<file path="src/rtl/cw_arbiter.sv">
// Two-master round-robin arbiter in front of the compressed-bus decompressor.
// A grant owns the bus for two header words plus a 1, 4 or 8 word data burst.
`timescale 1ns/1ps

module cw_arbiter #(
    parameter int unsigned RW = 16
) (
    input  logic          i_clk,
    input  logic          i_rst_n,

    input  logic [RW-1:0] m0_cw_io_i,
    input  logic          m0_cw_req,
    input  logic          m0_cw_dir,
    output logic [RW-1:0] m0_cw_io_o,
    output logic          m0_cw_ack,
    output logic          m0_cw_err,

    input  logic [RW-1:0] m1_cw_io_i,
    input  logic          m1_cw_req,
    input  logic          m1_cw_dir,
    output logic [RW-1:0] m1_cw_io_o,
    output logic          m1_cw_ack,
    output logic          m1_cw_err,

    output logic [RW-1:0] s_cw_io_o,
    output logic          s_cw_req,
    output logic          s_cw_dir,
    input  logic [RW-1:0] s_cw_io_i,
    input  logic          s_cw_ack,
    input  logic          s_cw_err,

    output logic          o_busy,
    output logic          o_owner
);

    typedef enum logic [1:0] {StIdle, StHdr0, StHdr1, StData} state_e;

    state_e      state_q;
    logic        owner_q;
    logic        rr_q;
    logic        busy_q;
    logic [2:0]  last_q;
    logic [2:0]  cnt_q;

    logic        m0_rq;
    logic        m1_rq;
    logic        grant_any;
    logic        grant_idx;
    logic [3:0]  hdr_len;
    logic [2:0]  len_last;
    logic        beat;

    // A request needs both req and the start bit of the header word.
    assign m0_rq     = m0_cw_req & m0_cw_io_i[0];
    assign m1_rq     = m1_cw_req & m1_cw_io_i[0];
    assign grant_any = m0_rq | m1_rq;
    assign grant_idx = (m0_rq & m1_rq) ? ~rr_q : m1_rq;
    assign hdr_len   = grant_idx ? m1_cw_io_i[7:4] : m0_cw_io_i[7:4];
    assign beat      = s_cw_ack | s_cw_err;

    // Stored as the index of the final beat so completion is a direct compare.
    always_comb begin
        if (hdr_len == 4'd0) begin
            len_last = 3'd0;
        end else if (hdr_len[0]) begin
            len_last = 3'd7;
        end else begin
            len_last = 3'd3;
        end
    end

    always_ff @(posedge i_clk or negedge i_rst_n) begin
        if (!i_rst_n) begin
            state_q <= StIdle;
            owner_q <= 1'b0;
            rr_q    <= 1'b1;
            busy_q  <= 1'b0;
            last_q  <= 3'd0;
            cnt_q   <= 3'd0;
        end else begin
            unique case (state_q)
                StIdle: begin
                    if (grant_any) begin
                        owner_q <= grant_idx;
                        last_q  <= len_last;
                        cnt_q   <= 3'd0;
                        busy_q  <= 1'b1;
                        state_q <= StHdr0;
                    end
                end
                StHdr0: begin
                    if (s_cw_ack) begin
                        state_q <= StHdr1;
                    end
                end
                StHdr1: begin
                    state_q <= StData;
                end
                StData: begin
                    // An error beat completes the word just like an ack; no early abort.
                    if (beat) begin
                        if (cnt_q == last_q) begin
                            state_q <= StIdle;
                            busy_q  <= 1'b0;
                            rr_q    <= owner_q;
                        end else begin
                            cnt_q <= cnt_q + 3'd1;
                        end
                    end
                end
                default: begin
                    state_q <= StIdle;
                end
            endcase
        end
    end

    always_comb begin
        s_cw_io_o  = '0;
        s_cw_req   = 1'b0;
        s_cw_dir   = 1'b0;
        m0_cw_io_o = '0;
        m0_cw_ack  = 1'b0;
        m0_cw_err  = 1'b0;
        m1_cw_io_o = '0;
        m1_cw_ack  = 1'b0;
        m1_cw_err  = 1'b0;
        if (state_q != StIdle) begin
            if (owner_q) begin
                s_cw_io_o  = m1_cw_io_i;
                s_cw_req   = m1_cw_req;
                s_cw_dir   = m1_cw_dir;
                m1_cw_io_o = s_cw_io_i;
                m1_cw_ack  = s_cw_ack;
                m1_cw_err  = s_cw_err;
            end else begin
                s_cw_io_o  = m0_cw_io_i;
                s_cw_req   = m0_cw_req;
                s_cw_dir   = m0_cw_dir;
                m0_cw_io_o = s_cw_io_i;
                m0_cw_ack  = s_cw_ack;
                m0_cw_err  = s_cw_err;
            end
        end
    end

    assign o_busy  = busy_q;
    assign o_owner = owner_q;

endmodule
</file>
<file path="config.mk">
export PLATFORM = ihp-sg13g2
export DESIGN_NAME = cw_arbiter
export DESIGN_NICKNAME = d
export VERILOG_FILES = /design/src/rtl/cw_arbiter.sv
export SDC_FILE = /design/constraint.sdc
export NUM_CORES = 1
export LEC_CHECK = 0
export BUFFER_PORTS_ARGS = -buffer_cell sg13g2_buf_2
export CAP_MARGIN = 20
export CORE_MARGIN = 20
export CORE_UTILIZATION = 39
export CTS_BUF_LIST = sg13g2_buf_8 sg13g2_buf_16
export DETAILED_ROUTE_END_ITERATION = 7
export PLACE_DENSITY_LB_ADDON = 0.12
export SLEW_MARGIN = 40
export SYNTH_ARGS = -nofsm -noshare
export SYNTH_HDL_FRONTEND = slang
export SYNTH_SLANG_ARGS = --single-unit
</file>
<file path="constraint.sdc">
create_clock -name i_clk -period 1.1 [get_ports i_clk]
set_input_delay 0.11 -clock i_clk [delete_from_list [all_inputs] [get_ports i_clk]]
set_output_delay 0.11 -clock i_clk [all_outputs]
set_load 0.02 [all_outputs]
</file>
==> summary.txt, run 1 <==
Run status
  • Run status: completed

Routing
  • Total number of vias: 1333
  • Top sig layer: Metal4
  • TritonRoute pass-1 iters: 4
  • WL Metal4: approximately 53 um
  • DRC: 0
  • Vias/cell: approximately 4.9
  • DR WL Metal3: about 3100 um
  • 1st-iter DRT viols: 78
  • Routed Antenna Nets: 0
  • WL/cell: about 24 um
  • Post-Route WL: 6440 um
  • DRT Metal2 WL: 3260 um

Yosys
  • Mapped Nets: 199
  • Area leader, netlist: dfrbpq_1
  • Post-synthesis sequential element count: 10
  • Cell area after synthesis: approximately 0.0018 mm^2
  • Syn Inst Count: 143
  • Yosys cell types: 24
  • Mean Syn Cell Area: about 12 um^2
  • Synth top area cells: dfrbpq_1 (28%), and2_1 (19%), a22oi_1 (13%)
  • Top_reg_cell synth: dfrbpq_1
  • Seq/Total Area, Yosys: 27.8%
  • Synth Warn #: 1
  • Top cell type's share of synthesized area: 27.8%

Worst setup path
  • CP startpoint kind: flop
  • FF-to-FF End: last_q[2]
  • Reg-to-Reg Start: state_q[1]
  • Flop2flop setup slack: approximately 0.17 ns
  • Critical path's top delay family: buffers and inverters
  • Critical path cell sequence: nor2_2 -> nor2_1 -> buf_2 -> buf_2 -> a22oi_1 -> inv_1 -> buf_2
  • Largest fanout on the critical path: 6
  • CP most frequent cell: buf_2
  • Crit path kind: reg -> out
  • Crit-path slowest cell: dfrbpq_1
  • Worst path required time: 0.99 ns
  • Worst r2r path cells: 4
  • Critical path's largest stage delay: 0.20 ns
  • CP bufs+invs: 4
  • Critical Path AT: between 0.9 and 1 ns
  • Endpoint class of the critical path: primary output

Pwr
  • Logic pwr share: 63.1%
  • Worst vdd ir: 12.9 mV
  • Leakage power: 103 nW
  • Pwr/cell area: 1010 mW/mm^2
  • Sw frac: 40.8%
  • Pwr Total: just under 3 mW
  • Net load switching power: 1.21 mW
  • Internal Power: 1.76 mW
  • Sequential share of power: a little over a quarter
  • Clock power share: 9.9%

Clock network
  • Worst-Skew Late Latency: 0.12 ns
  • Sink Count: 10
  • Clock Tree Buf Depth: 2
  • Clock slew at reported path FFs: 0.03 ns
  • Root buf cell: buf_8
  • TritonCTS clock tree: built
  • Hold buffer count at CTS: 0
  • H-tree Lvls: 1
  • Clock buffer count from CTS: 3

Finish
  • Nets@finish: 328
  • Proportion of layout cells with a drive suffix above 1: approximately half
  • Diodes inserted: 0
  • Synth-to-layout area growth: 65.9%

Floorplan
  • Core Region: ~0.0043 mm^2
  • Die Wd: between 100 and 150 um
  • Num rows: 17
  • Tap cells: 0
  • Initial Util: 41.2%
  • I/O Pins: 112
  • Die area: 0.0115 mm^2
  • Die Y: 107 um

Place
  • Pre-CTS setup slack: 0.138 ns
  • Detail Placement HPWL: around 5700 um
  • IO buf count: 111
  • Routability cong.: 0.659

Global routing
  • Largest net degree at the start of global routing: 9
  • First-pass GRT wire length: 9040 um
  • Initial antenna violation count: 0
  • Vias in the first global route: 1346
  • Tot GR Track Use: 7.40%
  • Grt total ovfl: 0

STA
  • Setup violations, final: 0
  • Final hold viol count: 0
  • F_max: 975 MHz
  • Max-fanout violation count: 0
  • Worst-Margin Slew: 0.185 ns
  • Clock Skew: 0.00223 ns
  • Period Utilization, post-route: 93.3%
  • Slew margin rel.: 92.6%
  • Slew Limit Fails: 0
  • Min Tclk post-route: 1.03 ns
  • PnR worst setup slack: 0.0741 ns

Run
  • Maximum capacitance violations: 0

Hold path
  • HP Class: in -> async
==> metrics by stage <==
stage               cells  setup TNS (ns)  instance area (um^2)  hold slack, ns  util [%]
finish                270               0                  2930           0.202      68.3
global route          270       -0.000873                  2930           0.207      68.3
CTS                   266               0                  2880           0.203      67.2
detailed placement    263               0                  2800           0.295      65.3
global placement      263               0                  2800           0.289      65.3
floorplan             143               0                  1770           0.207         -
==> logic make-up after synthesis <==
family          after synthesis  share of synthesized area (%)
simple gates                 65                           33.8
mux                           4                           4.11
flops                        10                           27.8
buf+inv                      29                           12.4
compound gates               34                           21.0
xor+xnor                      1                          0.823
==> cells in the mapped netlist, types with 3 or more instances <==
cell	n
a21oi_1	4
mux2_1	4
and2_1	37
dfrbpq_1	10
a21o_1	4
buf_4	6
nand2_1	4
a22oi_1	21
o21ai_1	3
inv_1	21
nand2b_1	4
nor2_1	5
nor4_1	5
==> flip-flops by register name, indices dropped and copies added (netlist names) <==
signal,cells
cnt_q,3
last_q,2
state_q,2
o_busy,1
o_owner,1
rr_q,1
==> worst max-delay path by stage <==
| stage | from | cells past startpoint | slack (ns) | endpoint |
|---|---|---|---|---|
| global route | state_q[0] | 7 | -0.0009 | s_cw_req |
| finish | state_q[0] | 7 | 0.07 | s_cw_io_o[12] |
| CTS | o_owner | 7 | 0.003 | s_cw_io_o[12] |
| floorplan | state_q[1] | 6 | 0.26 | s_cw_io_o[10] |
| global placement | o_owner | 6 | 0.12 | m1_cw_io_o[7] |
| detailed placement | o_owner | 6 | 0.14 | m1_cw_io_o[5] |
==> repair_timing <==
item | CTS | global route
pin swaps | 0 | 0
gates resized for setup | 4 | 7
hold endpoints to repair | 0 | 0
setup endpoints to repair | 13 | 48
cloned | 0 | 0
setup buffers | 0 | 4
==> placed cells by master, fill, tap and decap left out, drive strengths merged <==
master  synthesis  layout
nand3           2       2
mux2            4       4
inv            21      21
nand2           6       6
and2           37      37
or3             1       1
nor4            5       5
o21ai           3       3
buf             8     135
nand3b          1       1
or2             1       1
nor2b           1       1
a22oi          21      21
nand4           1       1
nor2            6       6
a21oi           6       6
nand2b          4       4
xor2            1       1
dfrbpq         10      10
a21o            4       4
==> power groups by stage <==
stage	registers [mW]	clock network [mW]	logic, mW
4_1_cts	0.796	0.302	1.84
3_5_place_dp	0.800	0	1.82
2_1_floorplan	0.805	0	1.15
6_report	0.801	0.293	1.87
3_3_place_gp	0.799	0	1.81
5_1_grt	0.820	0.319	2.02
==> per-layer routing <==
metal	GRT usage, %	vias to the layer above
Metal5	0	-
Metal4	0	0
Metal3	13.3	14
Metal2	16.6	579
Metal1	-	740
==> area by class of cell <==
type                            count  area [um^2]
Fill cell                         247         1360
Sequential cell                    10          492
Multi-Input combinational cell    104         1060
Clock buffer                        3         70.8
Timing Repair Buffer              132         1190
Inverter                           21          114
Note: power is estimated with default switching activity, not from simulation.
==> run 2, diff against run 1 <==
- GPL_TIMING_DRIVEN: unset -> 0
==> run 2 against run 1 <==
Against the previous run: clock-buffer cell count did not move; first-iteration DRC count is 65% lower; fmax down 5.6%; combinational power increased by 26%.
==> summary.txt, run 2 (synthesis gave the netlist of run 1 again) <==
Clock network
  • Root buf cell: buf_8
  • H-tree Lvls: 1 (unchanged)
  • Clock slew at reported path FFs: 0.02 ns (about the same)
  • Worst-Skew Late Latency: 0.12 ns (about the same)
  • Sink Count: 10 (unchanged)
  • Clock buffer count from CTS: 3 (unchanged)
  • TritonCTS clock tree: built
  • Clock Tree Buf Depth: 2 (unchanged)

STA
  • Final hold viol count: 0 (unchanged)
  • Worst-Margin Slew: 0.219 ns (+0.0338 ns)
  • Hold WS: 0.177 ns (-0.0248 ns)
  • Slew Limit Fails: 0 (unchanged)
  • F_max: 920 MHz (-5.6%)
  • Setup violations, final: 0 (unchanged)
  • Period Utilization, post-route: 98.8% (+5.6 points)
  • RSZ-0062 raised after global routing: yes
  • Min Tclk post-route: 1.09 ns (+0.0613 ns)
  • Clock Skew: 0.000478 ns (-0.00175 ns)
  • Max-fanout violation count: 0 (unchanged)
  • Slew margin rel.: 91.3% (-1.3 points)

Run
  • Maximum capacitance violations: 0 (unchanged)

Routing
  • DRC: 0 (unchanged)
  • Vias/cell: 5.14 (+4.1%)
  • Total number of vias: 1388 (+4.1%)
  • WL Metal4: 40 um (-25%)
  • DR WL Metal3: 3230 um (+3.2%)
  • Routed Antenna Nets: 0 (unchanged)
  • 1st-iter DRT viols: 27 (-65%)
  • Post-Route WL: 6860 um (+6.4%)
  • WL/cell: 25.4 um (+6.4%)
  • TritonRoute pass-1 iters: 4 (unchanged)
  • DRT Metal2 WL: 3590 um (+10%)

Finish
  • Diodes inserted: 0 (unchanged)
  • Layout Cells excl Fill: 270 (unchanged)
  • Commonest non-fill, non-tap cell in the layout: buf_2
  • Nets@finish: 328 (unchanged)
  • Post-layout instance area: 0.00324 mm^2 (+11%)
  • Top reg by flops: cnt_q
  • Synth-to-layout area growth: 83.6%
  • Most frequent cells in the layout: buf_2 (107), and2_1 (37), inv_1 (21), a22oi_1 (21), buf_8 (16)
  • Proportion of layout cells with a drive suffix above 1: 51.5% (+2.6 points)
  • Top Registers: cnt_q x3, last_q x2, state_q x2
  • Max FFs per register: 3 (unchanged)

Place
  • Routability cong.: 0.651 (-1.3%)
  • Placed Cells incl. Taps: 263 (unchanged)
  • Area after DPL: 0.00284 mm^2 (+1.3%)
  • IO buf count: 111 (unchanged)
  • Detail Placement HPWL: 5740 um (+0.92%)

Floorplan
  • Core Region: 0.00429 mm^2 (unchanged)
  • Die Wd: 107 um (unchanged)
  • Die area: 0.0115 mm^2 (unchanged)
  • Die Y: 107 um (unchanged)
  • Tap cells: 0 (unchanged)
  • Num rows: 17 (unchanged)
  • I/O Pins: 112 (unchanged)
  • Initial Util: 41.2% (unchanged)

Pwr
  • Internal Power: 2.14 mW (+22%)
  • Pwr/cell area: 1060 mW/mm^2 (+5.1%)
  • Worst vdd ir: 12.4 mV (-4.1%)
  • Logic pwr share: 68.1% (+5.0 points)
  • Leakage power: 94.1 nW (-8.7%)
  • Sequential share of power: 23.5% (-3.5 points)
  • Clock power share: 8.4% (-1.5 points)
  • Sw frac: 37.8% (-2.9 points)
  • Net load switching power: 1.30 mW (+7.9%)

Global routing
  • Largest net degree at the start of global routing: 9 (unchanged)
  • Initial antenna violation count: 0 (unchanged)
  • Tot GR Track Use: 7.86% (+0.46 points)
  • Grt total ovfl: 0 (unchanged)
  • First-pass GRT wire length: 9610 um (+6.3%)
  • Vias in the first global route: 1408 (+4.6%)

Worst setup path
  • Worst path required time: 0.99 ns (about the same)
  • Endpoint class of the critical path: primary output
  • Largest fanout on the critical path: 8 (+2)
  • Worst r2r path cells: 4 (unchanged)
  • Critical Path AT: 0.98 ns (+0.06 ns)
  • Crit path kind: reg -> out
  • CP startpoint kind: flop

Hold path
  • HP Class: in -> async

Run status
  • Run status: completed
run 2: cell types whose count changed in the layout (fill, tap and decap cells not counted):
| cell | before | now |
|---|---|---|
| buf_8 | 3 | 16 |
| buf_2 | 119 | 107 |
| nor2_1 | 3 | 2 |
| dfrbpq_1 | 9 | 7 |
| nor2_2 | 3 | 4 |
| buf_16 | 0 | 3 |
| buf_1 | 11 | 7 |
| dfrbpq_2 | 1 | 3 |
run 2: timing repair:
item,in CTS,in global routing
setup buffers,2,4
pin swaps,2,8
gates resized for setup,28,12
endpoints found under the setup margin,52,32
hold buffers,0,0
run 2: power by group through the flow:
stage,Clock (mW),Sequential [mW],Combinational (mW)
final,0.288,0.810,2.35
after global routing,0.311,0.828,2.51
after CTS,0.294,0.806,2.12
after detailed placement,0,0.816,1.87
after global placement,0,0.811,1.80
after floorplan,0,0.805,1.15
run 2: worst max-delay path, cell delays in order, from the launching register on:
cell,delay [ns]
dfrbpq_2,0.19
nor2_2,0.10
nor2_2,0.09
buf_16,0.09
buf_16,0.07
buf_16,0.07
a22oi_1,0.10
inv_1,0.05
buf_2,0.10
run 2: worst paths after layout:
kind	slack (ns)	endpoint	startpoint
setup / recovery	0.01	s_cw_io_o[9]	state_q[1]
hold / removal	0.18	state_q[1]	i_rst_n
setup reg to reg	0.12	last_q[2]	state_q[1]
hold reg to reg	0.30	last_q[1]	last_q[1]
max in group asynchronous	0.64	rr_q	i_rst_n
min in group i_clk	0.21	state_q[1]	s_cw_ack
run 2: metrics by stage:
step                      TNS (ns)  power (mW)  setup slack, ns  utilization, %
after floorplan                  0        1.96            0.261               -
after global placement           0        2.61            0.124            64.7
after detailed placement     -6.00        2.68           -0.230            66.2
after CTS                        0        3.22          0.00287            71.9
after global routing        -0.279        3.65          -0.0521            75.6
final                            0        3.45           0.0128            75.6
run 2: area by class of cell:
| class | count | area [um^2] |
|---|---|---|
| clock buffer | 3 | 70.8 |
| multi-input combinational | 104 | 1070 |
| buffer | 6 | 116 |
| inverter | 21 | 114 |
| fill | 226 | 1050 |
| sequential | 10 | 495 |
| timing repair buffer | 126 | 1380 |
run 2: layer usage:
metal   part of all wire [%]  vias to the layer above  track usage (%)
Metal1                     -                      744                -
Metal2                    52                      635             18.4
Metal3                    47                        9             13.6
Metal4                  0.58                        0                0
Metal5                     0                        -                0
==> run 3, diff against run 2 <==
- CORE_MARGIN: 20 -> 25
- CTS_CLUSTER_DIAMETER: unset -> 60
==> run 3 against run 2 <==
Against the previous run: clock-buffer cell count stayed put; register-to-register slack hardly changed; flip-flop and latch count stayed put; cell count stayed put; largest power group unchanged.
==> summary.txt, run 3 (synthesis gave the netlist of run 1 again) <==
Run
  • Maximum capacitance violations: 0 (unchanged)

Global routing
  • Tot GR Track Use: 7.10% (-0.76 points)
  • Grt total ovfl: 0 (unchanged)
  • Largest net degree at the start of global routing: 9 (unchanged)
  • Initial antenna violation count: 0 (unchanged)
  • First-pass GRT wire length: 10600 um (+10%)
  • Vias in the first global route: 1450 (+3.0%)

STA
  • Hold WS: 0.173 ns (-0.00407 ns)
  • F_max: 926 MHz (+0.71%)
  • Max-fanout violation count: 0 (unchanged)
  • Slew Limit Fails: 0 (unchanged)
  • PnR worst setup slack: 0.0205 ns (+0.00768 ns)
  • Period Utilization, post-route: 98.1% (-0.70 points)
  • RSZ-0062 raised after global routing: yes
  • Worst-Margin Slew: 0.232 ns (+0.0128 ns)
  • Setup Total Neg Slack: 0 ns (unchanged)
  • Clock Skew: 0.000123 ns (-0.000355 ns)
  • Setup violations, final: 0 (unchanged)
  • Final hold viol count: 0 (unchanged)
  • Slew margin rel.: 90.8% (-0.51 points)
  • Min Tclk post-route: 1.08 ns (-0.00768 ns)

Pwr
  • Sequential share of power: 22.5% (-1.0 points)
  • Pwr/cell area: 1070 mW/mm^2 (+0.67%)
  • Worst vdd ir: 20.6 mV (+66%)
  • Leakage power: 97.8 nW (+3.9%)
  • Net load switching power: 1.35 mW (+3.3%)
  • Sw frac: 37.4% (-0.39 points)
  • Internal Power: 2.25 mW (+5.0%)
  • Clock power share: 8.0% (-0.4 points)
  • Logic pwr share: 69.4% (+1.3 points)

Clock network
  • Root buf cell: buf_8
  • H-tree Lvls: 1 (unchanged)
  • Clock buffer count from CTS: 3 (unchanged)
  • Clock Tree Buf Depth: 2 (unchanged)
  • Worst-Skew Late Latency: 0.12 ns (about the same)
  • Sink Count: 10 (unchanged)
  • TritonCTS clock tree: built
  • Clock slew at reported path FFs: 0.02 ns (about the same)
  • Hold buffer count at CTS: 0 (unchanged)

Run status
  • Run status: completed

Routing
  • Routed Antenna Nets: 0 (unchanged)
  • Vias/cell: 5.17 (+0.65%)
  • Post-Route WL: 7550 um (+10%)
  • DRC: 0 (unchanged)
  • Total number of vias: 1397 (+0.65%)
  • 1st-iter DRT viols: 68 (+150%)
  • WL/cell: 28.0 um (+10%)
  • TritonRoute pass-1 iters: 4 (unchanged)

Floorplan
  • Die area: 0.0138 mm^2 (+20%)
  • Die Y: 117 um (+9.3%)
  • I/O Pins: 112 (unchanged)
  • Num rows: 17 (unchanged)
  • Tap cells: 0 (unchanged)
  • Die Wd: 117 um (+9.3%)
  • Core Region: 0.00429 mm^2 (unchanged)
  • Initial Util: 41.2% (unchanged)

Place
  • Pre-CTS setup slack: -0.210 ns (+0.0198 ns)
  • Detail Placement HPWL: 6390 um (+11%)
  • Routability cong.: 0.600 (-7.9%)
  • IO buf count: 111 (unchanged)

Finish
  • Synth-to-layout area growth: 90.2%
  • Commonest non-fill, non-tap cell in the layout: buf_2
  • Max FFs per register: 3 (unchanged)
  • Fill cells: 185 (-18%)
  • Most frequent cells in the layout: buf_2 (102), and2_1 (36), buf_8 (21), a22oi_1 (21), inv_1 (18)
  • Top Registers: cnt_q x3, last_q x2, state_q x2
  • Proportion of layout cells with a drive suffix above 1: 53.3% (+1.9 points)
  • Multi-input gate area: 0.00107 mm^2 (+0.17%)
  • Nets@finish: 328 (unchanged)
  • Register area: 495 um^2 (unchanged)
  • Diodes inserted: 0 (unchanged)
  • Top reg by flops: cnt_q

Worst setup path
  • Critical path's top delay family: buffers and inverters
  • Critical Path AT: 0.97 ns (about the same)
  • Critical path cell sequence: nor2_2 -> nor2_2 -> buf_8 -> buf_16 -> buf_16 -> a22oi_1 -> inv_1 -> buf_2
  • CP startpoint kind: flop
  • Worst path required time: 0.99 ns (about the same)
  • Crit path kind: reg -> out
  • Critical path's largest stage delay: 0.19 ns (about the same)
  • CP bufs+invs: 5 (unchanged)
  • Endpoint class of the critical path: primary output
  • Crit-path slowest cell: dfrbpq_2
  • Largest fanout on the critical path: 8 (unchanged)

Hold path
  • HP Class: in -> async
==> run 3: cell count changes in the layout (fill, tap and decap cells not counted) <==
cell,previous run,this run
and2_1,37,36
inv_2,0,3
and2_2,0,1
inv_1,21,18
buf_8,16,21
buf_2,107,102
buf_16,3,4
buf_1,7,6
==> run 3: path summary, 6_finish.rpt <==
check / from / end / slack, ns / cells past startpoint
worst max-delay path: state_q[0] / s_cw_io_o[11] / 0.02 / 8
worst min-delay path: i_rst_n / state_q[0] / 0.17 / 1
worst max register to register: state_q[1] / last_q[2] / 0.12 / 4
worst min register to register: last_q[1] / last_q[1] / 0.30 / 2
max in group asynchronous: i_rst_n / rr_q / 0.63 / 2
min in group i_clk: s_cw_ack / state_q[1] / 0.21 / 3
==> run 3: final cells by class <==
| type | count | area share (%) |
|---|---|---|
| buffer | 6 | 4.54 |
| clock buffer | 3 | 2.11 |
| inverter | 21 | 3.57 |
| multi-input combinational | 104 | 31.8 |
| sequential | 10 | 14.7 |
| timing repair buffer | 126 | 43.2 |
==> run 3: power by group through the flow <==
| stage | Sequential, mW | Combinational, mW | Clock, mW |
|---|---|---|---|
| final | 0.810 | 2.50 | 0.289 |
| after global routing | 0.828 | 2.67 | 0.308 |
| after CTS | 0.806 | 2.14 | 0.293 |
| after detailed placement | 0.815 | 1.88 | 0 |
| after global placement | 0.811 | 1.82 | 0 |
| after floorplan | 0.805 | 1.15 | 0 |
==> run 3: repair_timing <==
item                                    CTS  global route
pin swaps                                 3            12
endpoints found under the setup margin   52            40
gates resized for setup                  27            25
setup buffers                             2             4
==> run 3: layer usage <==
metal / GRT usage [%] / vias to the layer above / wire [um]
Metal1: - / 747 / -
Metal2: 16.7 / 630 / 3960
Metal3: 12.2 / 20 / 3510
Metal4: 0 / 0 / 70
Metal5: 0 / - / 0
==> run 3: per-stage QoR <==
step / cell area (um^2) / util (%) / instances / power, mW
6_report: 3360 / 78.3 / 270 / 3.60
5_1_grt: 3360 / 78.3 / 270 / 3.81
4_1_cts: 3080 / 71.9 / 268 / 3.24
3_5_place_dp: 2840 / 66.2 / 263 / 2.70
3_3_place_gp: 2770 / 64.7 / 254 / 2.63
2_1_floorplan: 1770 / - / 143 / 1.96
